===== src/rtl/led_chain_defs.sv =====
// Shared state encodings and default sizing for the LED shift-chain transmitter.
package led_chain_defs;

  localparam logic [1:0] ST_IDLE     = 2'd0;
  localparam logic [1:0] ST_SHIFT_LO = 2'd1;
  localparam logic [1:0] ST_SHIFT_HI = 2'd2;
  localparam logic [1:0] ST_LATCH    = 2'd3;

  localparam int N_LEDS_DEF  = 18;
  localparam int CLK_DIV_DEF = 2;

endpackage


===== src/rtl/led_chain_tick.sv =====
// Half-period divider: 1-cycle tick every CLK_DIV enabled cycles, count cleared while disabled.
// Tick is combinational from the count register; no backpressure.
module led_chain_tick #(
  parameter int CLK_DIV = 2
) (
  input  logic clk,
  input  logic rst,
  input  logic en,
  output logic tick
);

  localparam int              CW   = $clog2(CLK_DIV) + 1;
  localparam logic [CW-1:0]   LAST = CW'(CLK_DIV - 1);

  logic [CW-1:0] div_cnt;

  assign tick = en && (div_cnt == LAST);

  always_ff @(posedge clk or negedge rst) begin
    if (!rst) begin
      div_cnt <= '0;
    end else if (!en || tick) begin
      div_cnt <= '0;
    end else begin
      div_cnt <= div_cnt + CW'(1);
    end
  end

endmodule


===== src/rtl/led_chain_shifter.sv =====
// Serialises one N_LEDS frame MSB-first onto a 595-style chain, then pulses rclk; frame_ready
// drops for (2*N_LEDS+1)*CLK_DIV cycles per frame and frames offered meanwhile are not taken.
module led_chain_shifter
  import led_chain_defs::*;
#(
  parameter int N_LEDS  = N_LEDS_DEF,
  parameter int CLK_DIV = CLK_DIV_DEF
) (
  input  logic              clk,
  input  logic              rst,
  input  logic [N_LEDS-1:0] frame_data,
  input  logic              frame_valid,
  output logic              frame_ready,
  output logic              ser,
  output logic              srclk,
  output logic              rclk,
  output logic              busy
);

  localparam int            BW       = $clog2(N_LEDS);
  localparam logic [BW-1:0] LAST_BIT = BW'(N_LEDS - 1);

  logic [1:0]        state;
  logic [N_LEDS-1:0] shreg;
  logic [BW-1:0]     bit_cnt;
  logic              tick;

  led_chain_tick #(
    .CLK_DIV(CLK_DIV)
  ) u_tick (
    .clk  (clk),
    .rst  (rst),
    .en   (state != ST_IDLE),
    .tick (tick)
  );

  always_ff @(posedge clk or negedge rst) begin
    if (!rst) begin
      state       <= ST_IDLE;
      shreg       <= '0;
      bit_cnt     <= '0;
      ser         <= 1'b0;
      srclk       <= 1'b0;
      rclk        <= 1'b0;
      busy        <= 1'b0;
      frame_ready <= 1'b1;
    end else begin
      case (state)
        ST_IDLE: begin
          if (frame_valid && frame_ready) begin
            shreg       <= frame_data;
            bit_cnt     <= '0;
            ser         <= frame_data[N_LEDS-1];
            frame_ready <= 1'b0;
            busy        <= 1'b1;
            state       <= ST_SHIFT_LO;
          end
        end
        ST_SHIFT_LO: begin
          if (tick) begin
            srclk <= 1'b1;
            state <= ST_SHIFT_HI;
          end
        end
        ST_SHIFT_HI: begin
          if (tick) begin
            srclk <= 1'b0;
            if (bit_cnt == LAST_BIT) begin
              rclk  <= 1'b1;
              state <= ST_LATCH;
            end else begin
              // rotate rather than shift: only the MSB side is ever put on ser
              shreg   <= {shreg[N_LEDS-2:0], shreg[N_LEDS-1]};
              bit_cnt <= bit_cnt + BW'(1);
              ser     <= shreg[N_LEDS-2];
              state   <= ST_SHIFT_LO;
            end
          end
        end
        ST_LATCH: begin
          if (tick) begin
            rclk        <= 1'b0;
            busy        <= 1'b0;
            frame_ready <= 1'b1;
            state       <= ST_IDLE;
          end
        end
        default: state <= ST_IDLE;
      endcase
    end
  end

endmodule


===== config.mk =====
export PLATFORM = asap7
export DESIGN_NAME = led_chain_shifter
export DESIGN_NICKNAME = d
export VERILOG_FILES = /design/src/rtl/led_chain_defs.sv /design/src/rtl/led_chain_tick.sv /design/src/rtl/led_chain_shifter.sv
export SDC_FILE = /design/constraint.sdc
export NUM_CORES = 1
export LEC_CHECK = 0
export BUFFER_PORTS_ARGS = -buffer_cell BUFx2_ASAP7_75t_R
export CORE_MARGIN = 1
export CORE_UTILIZATION = 25
export CORNER = BC
export CTS_CLUSTER_DIAMETER = 5
export DETAILED_ROUTE_END_ITERATION = 10
export GPL_TIMING_DRIVEN = 0
export PLACE_DENSITY = 0.42
export SYNTH_ARGS = -nofsm -noshare
export SYNTH_HDL_FRONTEND = slang
export SYNTH_SLANG_ARGS = --single-unit

===== constraint.sdc =====
# times in ps, capacitances in fF
create_clock -name clk -period 170 [get_ports clk]
set_input_delay 51 -clock clk [delete_from_list [all_inputs] [get_ports clk]]
set_output_delay 51 -clock clk [all_outputs]
set_load 2 [all_outputs]

==> results.sh, run 1 <==
export IMPL_status="finished, violations left"
export IMPL_violations_in_the_final_reports="negative setup slack"
export IMPL_post_route_util_pct=33.5
export IMPL_port_buffers=25
export IMPL_cellPowerDensity_nw_per_um2=32700
export IMPL_grt_setup_unrepaired="yes"
export IMPL_m4WireLength_um=32
export IMPL_design_portCount=26
export IMPL_skew_pair_late_insertion_delay_ps=36
export IMPL_critPathRequiredTime_ps=194
export IMPL_insertedDiodeCount=0
export IMPL_first_pass_grt_wire_length_um=809
export IMPL_total_placed_instance_area_um2=29.3
export IMPL_start_kind="flop"
export IMPL_ys_seq_area_share_pct=48.9
export IMPL_viasPerCell=5.61
export IMPL_timing_slew_headroom_pct=66.1
export IMPL_vdd_ir_drop_max_v=0.00657
export IMPL_final_nets=254
export IMPL_power_leakage_nw=18.1
export IMPL_floorplan_die_area_um2=139
export IMPL_die_w_um=11.8
export IMPL_timing_final_crit_period_ps=199
export IMPL_cts_buffer_count=5
export IMPL_first_global_vias=1673
export IMPL_grt_start_max_net_pins=32
export IMPL_hpwlAfterDp_um=332
export IMPL_synth_cell_area_um2=24.0
export IMPL_final_layout_size_suffix_gt1_share_pct=38.2
export IMPL_setup_worst_path_class="reg2reg"
export IMPL_detail_route_iter0_violations=20
export IMPL_syn_avg_cell_area_um2=0.154
export IMPL_ctsRootBufferMaster="BUFx2_ASAP7_75t_R"
export IMPL_routedLengthm2_um=215
export IMPL_worst_slack_ps=-29.0
export IMPL_slew_viol_final=0
export IMPL_multi_input_comb_area_um2=10.7
export IMPL_dieHeight_um=11.8
export IMPL_clock_tree_buffer_depth=2
export IMPL_max_slew_worst_pin_slew_ps=108
export IMPL_ctsHtreeMaxLevel=2
export IMPL_power_combinational_fraction_pct=35.1
export IMPL_route_final_wire_length_um=499
export IMPL_placement_rows=36
export IMPL_timing_fmax_ghz=5.02
export IMPL_power_share_sequential_pct=45.7
export IMPL_fillerInstances=504
export IMPL_timing_clock_skew_ps=2.68
export IMPL_regArea_um2=11.8
export IMPL_worst_ep_arrival_time_ps=223
export IMPL_route_m3_wl_um=237
export IMPL_global_route_overflow_total=0
export IMPL_clkSlewWorstSetupHoldPaths_ps=21
export IMPL_finalSetupViolCount=22
export IMPL_antenna_violating_nets_post_route=0
export IMPL_final_min_period_over_clock_period_pct=117
export IMPL_kind_of_end_point_of_the_critical_path="flop"
export IMPL_synthesized_netlist_cell_count=156
export IMPL_layout_cell_area_non_filler_um2=31.8
export IMPL_vias=1710
export IMPL_synth_seq_cells=31
export IMPL_gp_congestion=0.494
export IMPL_power_frac_clock_pct=19.1
export IMPL_clock_tree_from_tritoncts="done"
export IMPL_synth_main_ff_cell="DFFASRHQNx1_ASAP7_75t_R"
export IMPL_cts_num_sinks=31
export IMPL_timing_max_cap_violations=0
export IMPL_core_region_area_um2=95.0
export IMPL_p_sw_mw=0.355
export IMPL_critical_path_max_fanout=6
export IMPL_track_usage_pct=4.62
export IMPL_cts_hold_buffers=0
export IMPL_start_util_pct=25.3
export IMPL_finalHoldViolations=0
export IMPL_wire_length_per_cell_after_detailed_routing_um=1.64
export IMPL_ys_async_sr_fraction_pct=100
export IMPL_p_int_mw=0.686
export IMPL_yosysUniqueCellTypes=30
export IMPL_timing_hold_worst_class="in2async"
export IMPL_warning_count_from_the_yosys_run=1
export IMPL_drc=0
export IMPL_switching_share_pct=34.1
export IMPL_drtPass1Iterations=2
export IMPL_place_worst_setup_slack_ps=-28.7
export IMPL_area_delta_synth_final_pct=32.4
[cells by family (layout without fill, tap and decap cells)]
| logic type | after synthesis | count (layout) | share of synthesized area (%) |
|---|---|---|---|
| AO/OA/AOI/OAI | 59 | 59 | 27.0 |
| flip-flops | 31 | 31 | 48.9 |
| buffers and inverters | 24 | 71 | 7.16 |
| other | 1 | 31 | 0.182 |
| AND/OR/NAND/NOR | 41 | 41 | 16.7 |
[stage by stage]
stage               std cells  power (mW)  TNS (ps)  hold WS, ps
finish                    305        1.04      -579         26.9
global route              305        1.08      -712         27.6
CTS                       299        1.04      -582         30.1
detailed placement        283       0.817      -563         38.5
global placement          283       0.817      -562         38.1
floorplan                 186       0.746      -332         25.2
[synthesized netlist by cell type (2+ instances only)]
master                   count  area, µm²
AOI21x1_ASAP7_75t_R         18       2.10
OA21x2_ASAP7_75t_R           3      0.306
AO21x1_ASAP7_75t_R          12       1.05
NAND2x1_ASAP7_75t_R         21       1.84
DFFASRHQNx1_ASAP7_75t_R     31       11.8
BUFx2_ASAP7_75t_R            4      0.292
BUFx6f_ASAP7_75t_R           4      0.583
NOR2x1_ASAP7_75t_R           2      0.175
OA211x2_ASAP7_75t_R         18       2.10
OAI21x1_ASAP7_75t_R          6      0.700
INVx1_ASAP7_75t_R           13      0.569
AND5x1_ASAP7_75t_R           3      0.350
AND3x1_ASAP7_75t_R           2      0.175
AND2x2_ASAP7_75t_R           3      0.262
[registers in the layout (all words and copies together), names as in the netlist]
name and count:
shreg 17, bit_cnt 5, state 2, u_tick.div_cnt 2
busy 1, frame_ready 1, rclk 1, ser 1
srclk 1
[repair_timing]
item	CTS	global route
resized for setup	9	3
setup buffers	7	6
pin swaps	23	4
gates cloned	2	0
setup endpoints to repair	23	24
[cells in the final DEF, fill, tap and decap left out, types with 2 or more instances in the layout]
cell / n
BUFx3_ASAP7_75t_R: 14
TIEHIx1_ASAP7_75t_R: 31
OA211x2_ASAP7_75t_R: 18
AND3x1_ASAP7_75t_R: 2
BUFx2_ASAP7_75t_R: 32
AND2x2_ASAP7_75t_R: 2
NAND2x1_ASAP7_75t_R: 21
AND2x4_ASAP7_75t_R: 2
NOR2x1_ASAP7_75t_R: 2
OA21x2_ASAP7_75t_R: 3
AOI21x1_ASAP7_75t_R: 18
OAI21x1_ASAP7_75t_R: 6
BUFx6f_ASAP7_75t_R: 9
AND5x1_ASAP7_75t_R: 3
AO21x1_ASAP7_75t_R: 12
DFFASRHQNx1_ASAP7_75t_R: 31
INVx1_ASAP7_75t_R: 12
[power by group through the flow]
stage | sequential, mW | combinational, mW | clock [mW]
finish | 0.476 | 0.366 | 0.199
global route | 0.483 | 0.389 | 0.211
CTS | 0.479 | 0.352 | 0.204
detailed placement | 0.491 | 0.326 | 0
global placement | 0.491 | 0.325 | 0
floorplan | 0.482 | 0.263 | 0
[area by class of cell]
| type | count | share of cell area (%) |
|---|---|---|
| buffer | 10 | 3.53 |
| clock buffer | 7 | 2.43 |
| inverter | 14 | 2.06 |
| multi-input combinational | 100 | 33.6 |
| sequential | 31 | 36.9 |
| tap | 72 | 6.60 |
| tie | 31 | 4.26 |
| timing repair buffer | 40 | 10.6 |
[worst max-delay path: stages (launching register included)]
cell and delay (ps):
DFFASRHQNx1_ASAP7_75t_R 44, BUFx6f_ASAP7_75t_R 17, AND2x4_ASAP7_75t_R 14, AO32x1_ASAP7_75t_R 27, AND3x4_ASAP7_75t_R 29, BUFx6f_ASAP7_75t_R 15, OA211x2_ASAP7_75t_R 27, AOI21x1_ASAP7_75t_R 9
[final timing paths]
kind	to	from	cells after the start	slack (ps)
worst min-delay path	shreg[5]	rst	1	27
worst max-delay path	shreg[10]	state[1]	7	-29
worst min register to register	shreg[10]	shreg[10]	1	39
max in group asynchronous	frame_ready	rst	1	94
min in group clk	shreg[10]	shreg[10]	1	39
worst max register to register	shreg[10]	state[1]	7	-29
[per-layer routing]
metal	GRT usage (%)	up-vias	part of all wire, %
M5	1.48	0	2.8
M7	0	-	0
M4	1.72	16	6.4
M6	0	0	0
M2	10.2	974	43
M1	-	668	-
M3	9.24	52	47
Power figures use the tool's default switching activity.
==> inputs of run 2 (changes only) <==
--- a/config.mk
+++ b/config.mk
@@ -6,6 +6,7 @@
 export NUM_CORES = 1
 export LEC_CHECK = 0
 export BUFFER_PORTS_ARGS = -buffer_cell BUFx2_ASAP7_75t_R
+export CORE_ASPECT_RATIO = 1.25
 export CORE_MARGIN = 1
 export CORE_UTILIZATION = 25
 export CORNER = BC
==> results.sh, run 2 (same netlist as run 1, synthesis figures left out) <==
export IMPL_timing_fmax_ghz=5.18
export IMPL_drc=0
export IMPL_layout_cells_most_common_list="DFFASRHQNx1_ASAP7_75t_R (31), TIEHIx1_ASAP7_75t_R (31), BUFx2_ASAP7_75t_R (28)"
export IMPL_final_nets=254
export IMPL_core_region_area_um2=93.9
export IMPL_area_delta_synth_final_pct=34.9
export IMPL_finalSetupViolCount=23
export IMPL_final_min_period_over_clock_period_pct=113
export IMPL_largest_registers="shreg x17, bit_cnt x5"
export IMPL_finalHoldViolations=0
export IMPL_number_of_flip_flops_in_the_largest_register=17
export IMPL_regArea_um2=11.8
export IMPL_route_final_wire_length_um=504
export IMPL_port_buffers=25
export IMPL_timing_slew_headroom_pct=66.7
export IMPL_largest_register="shreg"
export IMPL_p_total_mw=1.07
export IMPL_insertedDiodeCount=0
export IMPL_grt_start_max_net_pins=32
export IMPL_start_util_pct=25.6
export IMPL_first_global_vias=1730
export IMPL_wire_length_per_cell_after_detailed_routing_um=1.61
export IMPL_clock_tree_from_tritoncts="done"
export IMPL_reg2reg_depth=7
export IMPL_ctsHtreeMaxLevel=2
export IMPL_violations_in_the_final_reports="negative setup slack"
export IMPL_final_cell_count_no_fill=314
export IMPL_dieHeight_um=13.0
export IMPL_kind_of_end_point_of_the_critical_path="flop"
export IMPL_timing_final_crit_period_ps=193
export IMPL_grt_setup_unrepaired="yes"
export IMPL_regToRegStartpoint="state[1]"
export IMPL_worst_slack_ps=-22.9
export IMPL_critical_path_max_fanout=6
export IMPL_first_pass_grt_wire_length_um=815
export IMPL_placed_cells_incl_taps=291
export IMPL_global_route_overflow_total=0
export IMPL_status="finished, violations left"
export IMPL_setup_worst_path_class="reg2reg"
export IMPL_design_portCount=26
export IMPL_hpwlAfterDp_um=334
export IMPL_cellPowerDensity_nw_per_um2=33000
export IMPL_cts_num_sinks=31
export IMPL_setup_worst_path_start="state[1]"
export IMPL_critPathRequiredTime_ps=196
export IMPL_route_m3_wl_um=255
export IMPL_m4WireLength_um=34
export IMPL_timing_clock_skew_ps=2.20
export IMPL_max_slew_worst_pin_slew_ps=107
export IMPL_drtPass1Iterations=3
export IMPL_vdd_ir_drop_max_v=0.00803
export IMPL_clock_tree_buffer_depth=2
export IMPL_cts_buffer_count=5
export IMPL_ctsRootBufferMaster="BUFx4_ASAP7_75t_R"
export IMPL_final_layout_size_suffix_gt1_share_pct=39.3
export IMPL_routedLengthm2_um=200
export IMPL_floorplan_die_area_um2=140
export IMPL_reg2reg_slack_ps=-23
export IMPL_vias=1708
export IMPL_timing_hold_worst_class="in2async"
export IMPL_fillerInstances=494
export IMPL_worst_ep_arrival_time_ps=219
export IMPL_start_kind="flop"
export IMPL_slew_viol_final=0
export IMPL_power_leakage_nw=18.2
export IMPL_die_w_um=10.8
export IMPL_worst_setup_path_endpoint="shreg[16]"
export IMPL_timing_rr_end="shreg[16]"
export IMPL_track_usage_pct=4.69
export IMPL_gp_congestion=0.512
export IMPL_antenna_violating_nets_post_route=0
export IMPL_detail_route_iter0_violations=50
export IMPL_skew_pair_late_insertion_delay_ps=40
export IMPL_viasPerCell=5.44
export IMPL_multi_input_comb_area_um2=10.9
export IMPL_placement_rows=40
export IMPL_clkSlewWorstSetupHoldPaths_ps=15
export IMPL_timing_max_cap_violations=0
[run 2: cell types whose count changed in the layout (fill, tap and decap cells not counted), sizes merged]
cell,change
BUF,+1
[run 2: layout make-up]
class                   count  area share (%)
tie cells                  31            4.18
flip-flops and latches     31            36.2
multi-input cells         100            33.7
plain buffers              10            3.51
repair buffers             40            10.4
well taps                  80            7.19
inverters                  14            2.07
clock buffers               8            2.74
[run 2: per-layer routing]
metal	track usage, %	share of wire [%]
M5	1.15	2.6
M7	0	0
M3	9.63	51
M2	10.4	40
M4	1.72	6.7
M6	0	0
[run 2: how the worst min path moves through the flow]
stage                         from     endpoint  slack (ps)  cells past startpoint
after floorplan                rst  frame_ready          25                      0
after global routing           rst     shreg[6]          29                      1
final                          rst     shreg[6]          25                      1
after global placement    shreg[3]     shreg[3]          38                      1
after CTS                      rst     shreg[6]          28                      1
after detailed placement  shreg[5]     shreg[5]          39                      1
[run 2: report_power, final]
group | internal (mW) | switching (mW)
clock | 0.125 | 0.0927
sequential | 0.405 | 0.0738
combinational | 0.182 | 0.192
[run 2: worst max-delay path, cell delays in order, from the launching register on]
cell,delay [ps]
DFFASRHQNx1_ASAP7_75t_R,43
BUFx6f_ASAP7_75t_R,18
AND2x4_ASAP7_75t_R,14
AO32x1_ASAP7_75t_R,25
AND3x4_ASAP7_75t_R,26
BUFx6f_ASAP7_75t_R,16
OA211x2_ASAP7_75t_R,26
AOI21x1_ASAP7_75t_R,9
[run 2: timing repair]
item,in CTS,in global routing
setup buffers,11,2
pin swaps,24,2
endpoints found under the setup margin,23,25
gates cloned,2,0
hold buffers,0,0
resized for setup,14,4
[run 2: metrics by stage]
stage                     area [µm²]  worst slack, ps  hold WS [ps]  util [%]  TNS (ps)
after floorplan                 25.4            -17.7          25.2         -      -332
after detailed placement        29.5            -28.5          38.5      31.4      -553
final                           32.4            -22.9          25.4      34.5      -466
after global routing            32.4            -28.7          29.2      34.5      -592
after CTS                       32.2            -23.2          28.1      34.3      -474
after global placement          29.5            -28.7          38.2      31.4      -556
==> inputs of run 3 (changes only) <==
--- a/config.mk
+++ b/config.mk
@@ -14,6 +14,7 @@
 export DETAILED_ROUTE_END_ITERATION = 10
 export GPL_TIMING_DRIVEN = 0
 export PLACE_DENSITY = 0.42
+export SETUP_SLACK_MARGIN = 30.0
 export SYNTH_ARGS = -nofsm -noshare
 export SYNTH_HDL_FRONTEND = slang
 export SYNTH_SLANG_ARGS = --single-unit
==> results.sh, run 3 (same netlist as run 1, synthesis figures left out) <==
export IMPL_status="finished, violations left"
export IMPL_violations_in_the_final_reports="negative setup slack"
export IMPL_critical_path_cell_chain="BUFx6f -> AND2x4 -> AO32x1 -> AND3x4 -> BUFx6f -> OA211x2 -> AOI21x1"
export IMPL_drc=0
export IMPL_start_util_pct=25.6
export IMPL_reg2reg_depth=7
export IMPL_detail_route_iter0_violations=56
export IMPL_core_region_area_um2=93.9
export IMPL_layout_cells_most_common_list="DFFASRHQNx1_ASAP7_75t_R (31), TIEHIx1_ASAP7_75t_R (31), BUFx2_ASAP7_75t_R (25)"
export IMPL_power_leakage_nw=19.0
export IMPL_critPathMostFrequentCell="BUFx6f_ASAP7_75t_R"
export IMPL_timing_clock_skew_ps=1.98
export IMPL_critPathRequiredTime_ps=197
export IMPL_clock_tree_from_tritoncts="done"
export IMPL_worst_ep_arrival_time_ps=226
export IMPL_setup_worst_path_class="reg2reg"
export IMPL_largest_register="shreg"
export IMPL_number_of_flip_flops_in_the_largest_register=17
export IMPL_port_buffers=25
export IMPL_largest_registers="shreg x17, bit_cnt x5"
export IMPL_vdd_ir_drop_max_v=0.00771
export IMPL_cellPowerDensity_nw_per_um2=33100
export IMPL_cts_num_sinks=31
export IMPL_post_route_util_pct=35.1
export IMPL_grt_start_max_net_pins=32
export IMPL_timing_hold_ws_ps=24.7
export IMPL_final_min_period_over_clock_period_pct=117
export IMPL_max_stage_delay_ps=43
export IMPL_viasPerCell=5.37
export IMPL_cts_buffer_count=5
export IMPL_kind_of_end_point_of_the_critical_path="flop"
export IMPL_timing_final_crit_period_ps=199
export IMPL_clock_tree_buffer_depth=2
export IMPL_final_nets=257
export IMPL_worstPathBufferInverterCount=2
export IMPL_wire_length_per_cell_after_detailed_routing_um=1.57
export IMPL_worst_slack_ps=-29.2
export IMPL_grt_setup_unrepaired="yes"
export IMPL_placement_rows=40
export IMPL_timing_fmax_ghz=5.02
export IMPL_timing_hold_worst_class="in2async"
export IMPL_first_global_vias=1769
export IMPL_hpwlAfterDp_um=334
export IMPL_timing_max_cap_violations=0
export IMPL_die_w_um=10.8
export IMPL_worst_path_dominant_cell_family="compound AO/OA/AOI/OAI gates"
export IMPL_fillerInstances=485
export IMPL_global_route_peak_usage_layer="M2"
export IMPL_regArea_um2=11.8
export IMPL_finalHoldViolations=0
export IMPL_start_kind="flop"
export IMPL_grt_m2_usage_pct=10.1
export IMPL_cp_slowest_cell="DFFASRHQNx1_ASAP7_75t_R"
export IMPL_total_placed_instance_area_um2=29.5
export IMPL_slew_viol_final=0
export IMPL_critical_path_max_fanout=5
export IMPL_global_route_overflow_total=0
export IMPL_timing_slew_headroom_pct=66.4
export IMPL_final_layout_size_suffix_gt1_share_pct=40.5
export IMPL_worst_path_stages=7
export IMPL_antenna_violating_nets_post_route=0
export IMPL_track_usage_pct=4.68
export IMPL_grt_m3_usage_pct=9.72
export IMPL_gp_congestion=0.510
export IMPL_first_pass_grt_wire_length_um=823
export IMPL_design_portCount=26
export IMPL_dieHeight_um=13.0
export IMPL_clkSlewWorstSetupHoldPaths_ps=15
export IMPL_cts_hold_buffers=0
export IMPL_route_final_wire_length_um=499
export IMPL_skew_pair_late_insertion_delay_ps=40
export IMPL_area_delta_synth_final_pct=37.0
export IMPL_floorplan_die_area_um2=140
export IMPL_m4_usage_pct=1.72
export IMPL_insertedDiodeCount=0
export IMPL_multi_input_comb_area_um2=10.9
export IMPL_max_slew_worst_pin_slew_ps=108
export IMPL_ctsRootBufferMaster="BUFx4_ASAP7_75t_R"
export IMPL_drtPass1Iterations=2
export IMPL_layout_cell_area_non_filler_um2=32.9
export IMPL_ctsHtreeMaxLevel=2
export IMPL_vias=1701
export IMPL_finalSetupViolCount=25
[run 3: cell types whose count changed in the layout (fill, tap and decap cells not counted), moves of 2 or more]
| cell | before | now |
|---|---|---|
| INVx1_ASAP7_75t_R | 12 | 10 |
| BUFx6f_ASAP7_75t_R | 9 | 12 |
| BUFx2_ASAP7_75t_R | 28 | 25 |
| BUFx3_ASAP7_75t_R | 15 | 17 |
[run 3: layer usage]
layer,share of wire (%),routed length [µm]
M7,0,0
M6,0,0
M3,51,254
M4,6.6,33
M2,40,199
M5,2.4,12
[run 3: through the flow]
step           worst slack, ps  setup TNS, ps  instances  total power [mW]
2_1_floorplan            -17.7           -332        186             0.748
3_3_place_gp             -28.6           -555        291             0.818
3_5_place_dp             -27.7           -544        291             0.820
4_1_cts                  -27.6           -543        313              1.08
5_1_grt                  -33.7           -710        317              1.13
6_report                 -29.2           -582        317              1.09
[run 3: final timing paths]
kind | start | endpoint | slack (ps)
max in group asynchronous | rst | frame_ready | 95
max | state[1] | ser | -29
min in group clk | frame_data[6] | shreg[6] | 39
max reg2reg | state[1] | ser | -29
min reg2reg | shreg[3] | shreg[3] | 39
min | rst | shreg[6] | 25
[run 3: report_power, final]
part | internal, mW | leakage, nW | switching, mW
Sequential | 0.405 | 3.58 | 0.0786
Clock | 0.125 | 0.696 | 0.0947
Combinational | 0.196 | 14.7 | 0.190
[run 3: layout make-up]
| class | count | share of cell area, % |
|---|---|---|
| Clock buffer | 8 | 2.70 |
| Multi-Input combinational cell | 100 | 33.0 |
| Buffer | 10 | 3.59 |
| Inverter | 14 | 2.17 |
| Tie cell | 31 | 4.12 |
| Tap cell | 80 | 7.08 |
| Sequential cell | 31 | 35.7 |
| Timing Repair Buffer | 43 | 11.7 |
[run 3: timing repair]
| item | CTS | global route |
|---|---|---|
| cloned | 2 | 0 |
| pin swaps | 29 | 9 |
| gates resized for setup | 18 | 8 |
| setup buffers | 12 | 4 |
| endpoints found under the setup margin | 31 | 34 |
[run 3: worst reg2reg max path, delay by kind of cell, from the launching register on]
family,cells,stage delay (ps)
AO/OA/AOI/OAI,3,65
buffers and inverters,2,35
flip-flops,1,43
AND/OR/NAND/NOR,2,44
